--- src/rtl/hazard_ctrl.sv ---
// Hazard and flow-control unit for the 5-stage pipeline: load-use and flag stalls,
// multi-cycle taken-branch flushes, data-memory freezes and saturating event counters.
module hazard_ctrl #(
  parameter int unsigned FLUSH_CYCLES = 1,
  parameter int unsigned CNT_W        = 16
) (
  input  logic             clk,
  input  logic             reset,
  input  logic             memRead_EX,
  input  logic             RegWrite_EX,
  input  logic             set_flags_EX,
  input  logic [4:0]       targetReg_EX,
  input  logic             instr_valid_ID,
  input  logic [4:0]       Rn_ID,
  input  logic [4:0]       Rm_ID,
  input  logic             uses_Rn_ID,
  input  logic             uses_Rm_ID,
  input  logic             flag_use_ID,
  input  logic             branch_taken_EX,
  input  logic             mem_busy_MEM,
  output logic             pc_write_en,
  output logic             if_id_write_en,
  output logic             if_id_flush,
  output logic             id_ex_bubble,
  output logic             pipe_freeze,
  output logic [CNT_W-1:0] stall_cnt,
  output logic [CNT_W-1:0] flush_cnt
);

  typedef enum logic [1:0] {
    RUN    = 2'd0,
    FLUSH  = 2'd1,
    FREEZE = 2'd2
  } state_t;

  localparam logic [2:0]       FLUSH_INIT = 3'(FLUSH_CYCLES - 1);
  localparam logic [CNT_W-1:0] CNT_MAX    = '1;
  localparam logic [CNT_W-1:0] CNT_ONE    = CNT_W'(1);

  state_t           state, state_nxt;
  logic [2:0]       flush_left, flush_left_nxt;
  logic [CNT_W-1:0] stall_cnt_nxt, flush_cnt_nxt;
  logic             load_use, flag_haz, in_flush;

  // A load always writes its target, so memRead_EX alone qualifies the hazard.
  logic unused_inputs;
  assign unused_inputs = RegWrite_EX;

  assign load_use = memRead_EX && (targetReg_EX != 5'd31) && instr_valid_ID &&
                    ((uses_Rn_ID && (Rn_ID == targetReg_EX)) ||
                     (uses_Rm_ID && (Rm_ID == targetReg_EX)));
  assign flag_haz = set_flags_EX && flag_use_ID && instr_valid_ID;

  always_comb begin
    // NOTE: every signal gets a default before any branch so no path infers a latch.
    state_nxt      = state;
    flush_left_nxt = flush_left;
    stall_cnt_nxt  = stall_cnt;
    flush_cnt_nxt  = flush_cnt;
    in_flush       = 1'b0;
    pc_write_en    = 1'b1;
    if_id_write_en = 1'b1;
    if_id_flush    = 1'b0;
    id_ex_bubble   = 1'b0;
    pipe_freeze    = 1'b0;

    if (reset) begin
      pc_write_en    = 1'b0;
      if_id_write_en = 1'b0;
      if_id_flush    = 1'b1;
      id_ex_bubble   = 1'b1;
    end else if (mem_busy_MEM) begin
      // ID/EX holds, so no bubble or flush is injected while frozen.
      pipe_freeze    = 1'b1;
      pc_write_en    = 1'b0;
      if_id_write_en = 1'b0;
      state_nxt      = FREEZE;
    end else begin
      state_nxt = RUN;
      // Leaving FREEZE resumes an interrupted flush if one is still pending.
      in_flush  = (state == FLUSH) || ((state == FREEZE) && (flush_left != 3'd0));
      if (in_flush) begin
        if_id_flush    = 1'b1;
        id_ex_bubble   = 1'b1;
        flush_left_nxt = flush_left - 3'd1;
        state_nxt      = (flush_left == 3'd1) ? RUN : FLUSH;
      end else if (branch_taken_EX) begin
        if_id_flush    = 1'b1;
        id_ex_bubble   = 1'b1;
        flush_left_nxt = FLUSH_INIT;
        state_nxt      = (FLUSH_INIT != 3'd0) ? FLUSH : RUN;
        if (flush_cnt != CNT_MAX) flush_cnt_nxt = flush_cnt + CNT_ONE;
      end else if (load_use || flag_haz) begin
        pc_write_en    = 1'b0;
        if_id_write_en = 1'b0;
        id_ex_bubble   = 1'b1;
        if (stall_cnt != CNT_MAX) stall_cnt_nxt = stall_cnt + CNT_ONE;
      end
    end
  end

  // NOTE: state registers use non-blocking assignments so every flop samples pre-edge values.
  always_ff @(posedge clk) begin
    if (reset) begin
      state      <= RUN;
      flush_left <= 3'd0;
      stall_cnt  <= '0;
      flush_cnt  <= '0;
    end else begin
      state      <= state_nxt;
      flush_left <= flush_left_nxt;
      stall_cnt  <= stall_cnt_nxt;
      flush_cnt  <= flush_cnt_nxt;
    end
  end

endmodule
--- config.mk ---
export PLATFORM = ihp-sg13g2
export DESIGN_NAME = hazard_ctrl
export DESIGN_NICKNAME = d
export VERILOG_FILES = /design/src/rtl/hazard_ctrl.sv
export SDC_FILE = /design/constraint.sdc
export NUM_CORES = 1
export LEC_CHECK = 0
export ABC_CLOCK_PERIOD_IN_PS = 3100
export BUFFER_PORTS_ARGS = -buffer_cell sg13g2_buf_2
export CAP_MARGIN = 20
export CORE_AREA = 24 24 108 111
export CTS_BUF_LIST = sg13g2_buf_2
export DETAILED_ROUTE_END_ITERATION = 8
export DIE_AREA = 0 0 132 135
export HOLD_SLACK_MARGIN = 0.08
export PLACE_DENSITY_LB_ADDON = 0.12
export SYNTH_ARGS = -nofsm -noshare
export SYNTH_HDL_FRONTEND = slang
export SYNTH_SLANG_ARGS = --single-unit
export TNS_END_PERCENT = 30
--- constraint.sdc ---
create_clock -name clk -period 3.1 [get_ports clk]
set_input_delay 0.465 -clock clk [delete_from_list [all_inputs] [get_ports clk]]
set_output_delay 0.465 -clock clk [all_outputs]
set_load 0.02 [all_outputs]
==> impl_metrics.py, run 1 <==
metrics = {
    "critical_path": {
        "worstPathCellList": "buf_2 > xor2_1 > nor4_1 > a22oi_1 > o21ai_1 > a21oi_1 > buf_2",
        "rrSetupSlack_ps": 1320,
        "r2r_cells": 8,
        "cp.required_ps": 2630,
        "cpMostUsedCell": "buf_2",
        "slowest_stage": "o21ai_1",
        "crit_path_max_fanout": 5,
        "crit_buf_inv": 2,
        "rr_startpoint": "stall_cnt[1]",
        "arrival_ps": 1500,
        "cp-end-kind": "output pin",
        "worstSetupPathType": "in2out",
        "r2r-end": "stall_cnt[0]",
        "start_kind": "input pin",
        "critical-path-top-delay-family": "compound AO/OA/AOI/OAI gates",
        "critical_path.max_stage_delay_ps": 240,
    },
    "floorplanning": {
        "core_area_um2": 6990,
        "ios": 63,
        "die_area_um2": 17800,
        "die_h_um": 135,
        "fp.dieW_um": 132,
        "rows": 22,
        "tap_cells": 0,
        "start_util": 0.572,
    },
    "synthesis": {
        "synthDistinctLibCells": 35,
        "avgSynthCellArea_um2": 16.3,
        "ys_seq_elements": 37,
        "synthCells": 245,
        "ys_warn_count": 1,
        "ys_seq_area_frac": 0.453,
        "syn_area_um2": 4000,
    },
    "pwr": {
        "max-vdd-ir-drop_uv": 1970,
        "switchingPower_mw": 0.136,
        "p_leak_nw": 154,
        "swShare": 0.157,
        "p_seq_frac": 0.748,
        "p_total_mw": 0.863,
        "clock_power_share": 0.188,
        "comb_power_share": 0.064,
        "cellPowerDensity_nw_per_um2": 179,
        "p_int_mw": 0.728,
    },
    "global_route": {
        "grt_pass1_vias": 1882,
        "grtUsageTotal": 0.0596,
        "grt.overflow.total": 0,
        "antenna_found_initial": 0,
        "grt_max_degree": 9,
        "grt_first_pass_wirelength_mm": 11.7,
    },
    "hold_path": {
        "min-delay-start": "stall_cnt[15]",
        "min_path_cells": 2,
        "hold_path.class": "reg2reg",
        "hold_end": "stall_cnt[15]",
    },
    "finish": {
        "fin_nets": 380,
        "seqCellArea_um2": 1810,
        "layout_commonest_cell": "buf_2",
        "n_antenna_cell": 0,
        "drive_gt1_frac": 0.223,
        "multiInputGateArea_um2": 1960,
        "utilization": 0.692,
        "fillers": 350,
        "most-common-layout-cells": "buf_2, dfrbpq_1, tiehi",
        "syn_to_final_growth_pct": 20.8,
    },
    "drt": {
        "dr.pass1.iters": 4,
        "dr.first_iter.drc_count": 88,
        "wl_mm": 7.46,
        "via_per_inst": 5.24,
        "ant_nets": 0,
        "drt-wirelength-per-cell_um": 21.0,
        "drc": 0,
        "num_vias": 1859,
    },
    "clock_network": {
        "hold_buffers": 0,
        "cts_resized": 0,
        "clk_pin_slew_ps": 50,
        "clock_latency_ps": 250,
        "cts_tree": "done",
        "clockBufferDepth": 2,
        "cts-root-buf": "buf_2",
        "numCtsBuffers": 9,
        "cts_setup_buffers": 0,
        "cts-htree-levels": 3,
        "cts_sinks": 37,
    },
    "timing": {
        "relSlewSlack": 0.867,
        "period_needed_ps": 1960,
        "worst_slack_ps": 1140,
        "hold_viol": 0,
        "fin_skew_ps": 7.37,
        "timing.setup.tns_ps": 0,
        "fin_crit_sh": 0.633,
        "fmax_mhz": 509,
        "slew_violations": 0,
        "rsz0062_at_grt": "false",
        "worstMarginPinSlew_ps": 335,
        "setup_violations": 0,
        "drv_fanout": 0,
    },
    "place": {
        "place.gp.congestion": 0.557,
        "place_ws_ps": 1140,
        "dp_hpwl_mm": 6.15,
        "portBuffers": 61,
    },
    "run_status": {
        "outcome": "finished clean",
    },
    "run": {
        "cap_violations": 0,
    },
}
==> state kept, by name, summed over array words and instances, names as in the netlist <==
name and count:
stall_cnt 16, flush_cnt 16, state 2, flush_left 3
==> worst min-delay path: cells and delay by family (launching register included) <==
kind,cells,cell delay [ps]
buffers and inverters,1,50
DFF,1,200
AOI/OAI and AO/OA,1,50
==> power groups by stage <==
stage | registers (mW) | clock network (mW) | logic (mW)
2_1_floorplan | 0.657 | 0 | 0.0328
3_3_place_gp | 0.657 | 0 | 0.0532
3_5_place_dp | 0.657 | 0 | 0.0543
4_1_cts | 0.645 | 0.171 | 0.0545
5_1_grt | 0.644 | 0.191 | 0.0617
6_report | 0.646 | 0.163 | 0.0549
==> metal layers <==
layer | track usage | wire length [um] | vias up | share of wire
Metal3 | 0.0865 | 3070 | 22 | 0.41
Metal4 | 0 | 78 | 0 | 0.010
Metal2 | 0.162 | 4320 | 775 | 0.58
Metal1 | - | - | 1062 | -
Metal5 | 0 | 0 | - | 0
==> kinds of logic after synthesis <==
group,after synthesis,synth area share
AO/OA/AOI/OAI,34,0.0853
XOR/XNOR,23,0.0835
buffers and inverters,21,0.0544
flip-flops,37,0.453
multiplexers,4,0.0181
other,1,0.00181
AND/OR/NAND/NOR,125,0.304
==> worst max-delay path by stage <==
stage | from | end | slack (ps) | cells past startpoint
5_1_grt | targetReg_EX[4] | if_id_write_en | 960 | 7
4_1_cts | targetReg_EX[2] | if_id_write_en | 1140 | 7
6_report | targetReg_EX[4] | if_id_write_en | 1140 | 7
3_3_place_gp | targetReg_EX[1] | if_id_write_en | 1160 | 7
3_5_place_dp | targetReg_EX[2] | if_id_write_en | 1140 | 7
2_1_floorplan | targetReg_EX[4] | pc_write_en | 1260 | 6
==> Yosys cell counts <==
cell / instances / share of area
dfrbpq_1: 37 / 0.45
nor2_1: 30 / 0.054
nor3_1: 15 / 0.034
a21oi_1: 14 / 0.032
inv_1: 12 / 0.016
nand2_1: 12 / 0.022
xnor2_1: 12 / 0.044
o21ai_1: 11 / 0.025
or3_1: 11 / 0.035
xor2_1: 11 / 0.040
nand3_1: 9 / 0.020
nand4_1: 8 / 0.022
nor2b_1: 8 / 0.018
and4_1: 6 / 0.022
buf_1: 5 / 0.0091
nor4_1: 5 / 0.014
a22oi_1: 4 / 0.011
and2_1: 4 / 0.0091
mux2_1: 4 / 0.018
nand2b_1: 4 / 0.0091
and3_1: 3 / 0.0095
buf_8: 3 / 0.018
nor3_2: 3 / 0.012
a21oi_2: 2 / 0.0073
or2_1: 2 / 0.0045
a21o_1: 1 / 0.0032
a21o_2: 1 / 0.0036
a221oi_1: 1 / 0.0036
buf_16: 1 / 0.011
nand3b_1: 1 / 0.0032
nor2b_2: 1 / 0.0032
nor4_2: 1 / 0.0054
or2_2: 1 / 0.0027
or4_1: 1 / 0.0036
tiehi: 1 / 0.0018
==> area by class of cell <==
cell class	count	share of cell area
multi-input combinational	186	0.406
clock buffer	9	0.0169
sequential	37	0.375
timing repair buffer	71	0.130
tie	37	0.0556
inverter	12	0.0135
clock inverter	3	0.00338
==> through the flow <==
step           hold WS [ps]  instances  cell area [um^2]
2_1_floorplan           323        281              4260
6_report                327        355              4830
5_1_grt                 327        355              4830
3_5_place_dp            316        343              4730
4_1_cts                 332        355              4830
3_3_place_gp            315        343              4730
No activity file was read; power rests on OpenSTA's default activity.
==> run 2, diff against run 1 <==
Settings changed: ABC_CLOCK_PERIOD_IN_PS 3100 to 2000, CORE_AREA 24 24 108 111 to 24 24 111 114, DIE_AREA 0 0 132 135 to 0 0 135 138.
Clock period 3.1 ns to 2 ns, I/O delays scaled along.
==> run 2 against run 1 <==
Non-clock buffer count grew 2. Total power rose by 55%. Register-to-register slack got worse by 940 ps. Largest cell class unchanged. Largest power group unchanged.
==> impl_metrics.py, run 2 (synthesis results as in run 1) <==
metrics = {
    "run_status": {
        "outcome": "finished clean",
    },
    "global_route": {
        "antenna_found_initial": 0,
        "grt_max_degree": 9,
        "grtUsageTotal": 0.0553,
        "grt_first_pass_wirelength_mm": 11.6,
        "grt_pass1_vias": 1880,
        "grt.overflow.total": 0,
    },
    "floorplanning": {
        "ios": 63,
        "core_area_um2": 7550,
        "rows": 23,
        "die_h_um": 138,
        "tap_cells": 0,
        "die_area_um2": 18600,
        "fp.dieW_um": 135,
        "start_util": 0.529,
    },
    "clock_network": {
        "clock_latency_ps": 250,
        "hold_buffers": 0,
        "cts_resized": 0,
        "cts_setup_buffers": 0,
        "cts_sinks": 37,
        "cts-root-buf": "buf_2",
        "clk_pin_slew_ps": 60,
        "numCtsBuffers": 9,
        "clockBufferDepth": 2,
        "cts-htree-levels": 3,
        "cts_tree": "done",
    },
    "timing": {
        "drv_fanout": 0,
        "hold_viol": 0,
        "fmax_mhz": 601,
        "slew_violations": 0,
        "timing.setup.tns_ps": 0,
        "fin_skew_ps": 11.8,
        "rsz0062_at_grt": "false",
        "period_needed_ps": 1660,
        "relSlewSlack": 0.884,
        "fin_crit_sh": 0.832,
        "worstMarginPinSlew_ps": 291,
        "setup_violations": 0,
    },
    "drt": {
        "drt-wirelength-per-cell_um": 20.8,
        "num_vias": 1850,
        "dr.first_iter.drc_count": 94,
        "via_per_inst": 5.18,
        "drc": 0,
        "ant_nets": 0,
        "wl_mm": 7.41,
        "dr.pass1.iters": 4,
    },
    "critical_path": {
        "crit_buf_inv": 2,
        "critical_path.max_stage_delay_ps": 250,
        "worstSetupPathType": "in2out",
        "rrSetupSlack_ps": 380,
        "cp.required_ps": 1700,
        "slowest_stage": "o21ai_1",
        "critical-path-top-delay-family": "compound AO/OA/AOI/OAI gates",
        "crit_path_max_fanout": 5,
        "r2r-end": "stall_cnt[11]",
        "start_kind": "input pin",
        "arrival_ps": 1360,
        "cpMostUsedCell": "buf_2",
        "r2r_cells": 8,
        "worstPathCellList": "buf_2 > xor2_1 > nor4_1 > a22oi_1 > o21ai_1 > a21oi_1 > buf_2",
        "cp-end-kind": "output pin",
        "rr_startpoint": "flush_left[0]",
    },
    "run": {
        "cap_violations": 0,
    },
    "place": {
        "place.gp.congestion": 0.504,
        "dp_hpwl_mm": 5.92,
        "portBuffers": 61,
    },
    "hold_path": {
        "min_path_cells": 2,
        "hold_end": "state[1]",
        "min-delay-start": "reset",
        "hold_path.class": "in2reg",
    },
    "pwr": {
        "switchingPower_mw": 0.214,
        "cellPowerDensity_nw_per_um2": 277,
        "p_leak_nw": 190,
        "p_seq_frac": 0.746,
        "swShare": 0.160,
        "p_total_mw": 1.34,
        "max-vdd-ir-drop_uv": 2460,
        "p_int_mw": 1.13,
        "comb_power_share": 0.063,
        "clock_power_share": 0.191,
    },
    "finish": {
        "fin_nets": 382,
        "reg.largest.list": "flush_cnt: 16 flops, stall_cnt: 16 flops, flush_left: 3 flops",
        "drive_gt1_frac": 0.221,
        "n_antenna_cell": 0,
        "most-common-layout-cells": "buf_2, dfrbpq_1, tiehi",
        "layout_commonest_cell": "buf_2",
        "syn_to_final_growth_pct": 21.2,
    },
}
==> run 2: cell count changes in the layout (fill, tap and decap cells not counted) <==
cell	change
buf_1	+2
==> run 2: per-stage QoR <==
step	instances	utilization	hold slack [ps]	worst slack (ps)	instance area, um^2
3_3_place_gp	345	0.629	311	303	4750
2_1_floorplan	281	-	323	487	4260
3_5_place_dp	345	0.629	318	296	4750
6_report	357	0.642	224	335	4850
5_1_grt	357	0.642	194	228	4850
4_1_cts	357	0.642	218	339	4850
==> run 2: power by group through the flow <==
stage               clock network [mW]  logic, mW  registers (mW)
floorplan                            0     0.0508            1.02
finish                           0.256     0.0851            1.00
detailed placement                   0     0.0841            1.02
global placement                     0     0.0827            1.02
CTS                              0.268     0.0845           0.999
global route                     0.301     0.0945           0.997
==> run 2: routing by layer <==
metal   up-vias  GRT usage  wire (um)
Metal5        -          0          0
Metal4        0          0         92
Metal1     1066          -          -
Metal2      757      0.139       4170
Metal3       27     0.0872       3150
==> run 2: final cells by class <==
| cell class | instances | area [um^2] |
|---|---|---|
| Clock buffer | 9 | 81.6 |
| Timing Repair Buffer | 73 | 640 |
| Clock inverter | 3 | 16.3 |
| Inverter | 12 | 65.3 |
| Fill cell | 398 | 2710 |
| Multi-Input combinational cell | 186 | 1960 |
| Sequential cell | 37 | 1810 |
| Tie cell | 37 | 269 |
==> run 2: how the worst max path moves through the flow <==
stage	to	cells past startpoint	slack, ps	from
3_3_place_gp	stall_cnt[13]	8	300	targetReg_EX[4]
4_1_cts	if_id_write_en	7	340	targetReg_EX[4]
3_5_place_dp	stall_cnt[11]	9	300	targetReg_EX[4]
6_report	if_id_write_en	7	340	targetReg_EX[4]
2_1_floorplan	pc_write_en	6	490	targetReg_EX[4]
5_1_grt	if_id_write_en	7	230	targetReg_EX[4]
==> run 2: worst reg2reg max path, stage by stage (launching register included) <==
cell and delay (ps):
dfrbpq_1 230, or3_1 180, a21o_2 190, or3_1 160, or4_1 290, buf_1 170, buf_1 110, o21ai_1 120
a21oi_2 70
==> run 3, diff against run 2 <==
Settings changed: ABC_AREA from default to 1, ABC_CLOCK_PERIOD_IN_PS 2000 to 1500, CORE_AREA 24 24 111 114 to 24 24 116 119, DIE_AREA 0 0 135 138 to 0 0 140 143.
Clock period 2 ns to 1.5 ns, I/O delays scaled along.
==> run 3 against run 2 <==
Die area grew 7.5%. Clock skew grew 3.2 ps. Count of clock-buffer cells in the layout grew 4. Area after synthesis grew 1.5%. Clock power grew 60%. Global-route usage grew 0.46 points. Sequential share of layout area shrank 3.5 points. Hold slack lost 80 ps. Cell area grew 11%. Via count grew 17%. Synthesized cell count grew 20%. Critical path type is now reg2reg.
==> impl_metrics.py, run 3 <==
metrics = {
    "timing": {
        "timing.setup.tns_ps": 0,
        "fmax_mhz": 672,
        "worstMarginPinSlew_ps": 182,
        "fin_crit_sh": 0.992,
        "slew_violations": 0,
        "fin_skew_ps": 15.0,
        "relSlewSlack": 0.927,
        "rsz0062_at_grt": "true",
        "setup_violations": 0,
        "drv_fanout": 0,
        "hold_viol": 0,
        "period_needed_ps": 1490,
        "finalHoldWorstSlack_ps": 145,
    },
    "clock_network": {
        "clockBufferDepth": 2,
        "clock_latency_ps": 260,
        "numCtsBuffers": 9,
        "cts_sinks": 37,
        "cts_tree": "done",
        "cts-htree-levels": 3,
        "clk_pin_slew_ps": 60,
        "cts-root-buf": "buf_2",
    },
    "drt": {
        "drt-wirelength-per-cell_um": 18.8,
        "num_vias": 2171,
        "drc": 0,
        "ant_nets": 0,
        "wl_mm": 8.37,
        "dr.first_iter.drc_count": 103,
        "via_per_inst": 4.88,
        "dr.pass1.iters": 4,
    },
    "synthesis": {
        "synth_xor_area_frac": 0.0572,
        "yosysMostFrequentCell": "nand2_1",
        "yosys_most_used_dff": "dfrbpq_1",
        "synth_compound_area_frac": 0.0938,
        "synth.largest_area_cell": "dfrbpq_1",
        "synth_comb_area_leader": "simple AND/OR/NAND/NOR gates",
        "netlist.area_leader.share": 0.446,
        "synthCells": 295,
        "muxShareOfSynthArea": 0,
        "synthDistinctLibCells": 27,
        "syn_area_um2": 4060,
        "avgSynthCellArea_um2": 13.8,
        "synth.area.top_cells": "dfrbpq_1, nand2_1, nor2_1",
        "ys_seq_elements": 37,
        "synthSimpleGateAreaFrac": 0.317,
        "synthTopCellsByCount": "nand2_1, nor2_1, dfrbpq_1, inv_1, nand3_1",
        "ys_seq_area_frac": 0.446,
        "ys_warn_count": 1,
    },
    "global_route": {
        "grtUsageTotal": 0.0599,
        "grt_first_pass_wirelength_mm": 13.3,
        "grt_max_degree": 9,
        "grt.overflow.total": 0,
        "antenna_found_initial": 0,
        "grt_pass1_vias": 2208,
    },
    "floorplanning": {
        "tap_cells": 0,
        "fp.dieW_um": 140,
        "die_h_um": 143,
        "core_area_um2": 8320,
        "die_area_um2": 20000,
        "rows": 24,
        "ios": 63,
        "start_util": 0.488,
    },
    "pwr": {
        "cellPowerDensity_nw_per_um2": 350,
        "p_total_mw": 1.88,
        "max-vdd-ir-drop_uv": 3570,
        "p_leak_nw": 197,
    },
    "critical_path": {
        "r2r_cells": 12,
        "crit_path_max_fanout": 8,
        "cp.required_ps": 1630,
        "arrival_ps": 1610,
        "start_kind": "flop",
        "cp-end-kind": "flop",
        "worstSetupPathType": "reg2reg",
    },
    "place": {
        "dp_hpwl_mm": 6.86,
        "portBuffers": 61,
        "place.gp.congestion": 0.494,
    },
    "run": {
        "cap_violations": 0,
    },
    "finish": {
        "syn_to_final_growth_pct": 32.3,
        "fin_nets": 466,
        "most-common-layout-cells": "buf_2, nand2_1, tiehi",
        "layout_commonest_cell": "buf_2",
        "n_antenna_cell": 0,
        "drive_gt1_frac": 0.272,
        "reg.largest.list": "flush_cnt: 16 flops, stall_cnt: 16 flops, flush_left: 3 flops",
    },
    "run_status": {
        "outcome": "finished clean",
    },
    "hold_path": {
        "min_path_cells": 2,
        "hold_path.class": "in2reg",
    },
}
[run 3: layout make-up]
cell class                 count  area [um^2]
clock buffer                  13          118
clock inverter                 3         16.3
fill                         493         2950
inverter                      37          210
multi-input combinational    210         1960
sequential                    37         1820
tie                           37          269
timing repair buffer         108          971
[run 3: stage by stage]
stage	cell area [um^2]	util	cells	worst slack (ps)
5_1_grt	5370	0.646	445	-177
2_1_floorplan	4330	-	331	-8.49
6_report	5370	0.646	445	12.1
4_1_cts	5270	0.634	441	-36.8
3_5_place_dp	5120	0.615	423	-32.7
3_3_place_gp	5120	0.615	423	-8.14
[run 3: path summary, 6_finish.rpt]
kind / to / start / slack [ps]
worst min-delay path: state[1] / reset / 140
worst max register to register: flush_cnt[0] / flush_cnt[1] / 10
worst min register to register: flush_cnt[6] / flush_cnt[6] / 320
worst max-delay path: flush_cnt[0] / flush_cnt[1] / 10
[run 3: per-layer routing]
| metal | global-route usage | wire length (um) |
|---|---|---|
| Metal2 | 0.171 | 5010 |
| Metal3 | 0.0811 | 3160 |
| Metal4 | 0 | 196 |
| Metal5 | 0 | 0 |
[run 3: report_power, final]
| group | switching, mW | internal, mW |
|---|---|---|
| Combinational | 0.0798 | 0.0537 |
| Clock | 0.235 | 0.175 |
| Sequential | 0.00293 | 1.33 |
| Total | 0.318 | 1.56 |
[run 3: kinds of logic (layout without fill, tap and decap cells)]
group | after synthesis | in the layout
AOI/OAI and AO/OA | 39 | 39
xor gates and xnor gates | 16 | 16
buffers and inverters | 47 | 161
DFF | 37 | 37
other | 1 | 37
and+or+nand+nor | 155 | 155
[run 3: what timing repair did]
| action | 4_1_cts | 5_1_grt |
|---|---|---|
| pin swaps | 4 | 6 |
| endpoints found under the setup margin | 25 | 36 |
| resized for setup | 3 | 19 |
| hold buffers | 0 | 0 |
| setup buffers | 2 | 4 |
| cloned | 0 | 0 |
[run 3: worst max-delay path: stages, from the launching register on]
cell	delay, ps
dfrbpq_2	200
nand2_2	60
nor3_2	90
nand4_1	150
nor3_2	110
nand4_1	170
nor3_2	120
nand3_1	110
buf_4	120
buf_2	90
nand2_1	50
nand2_2	50
a21oi_2	60
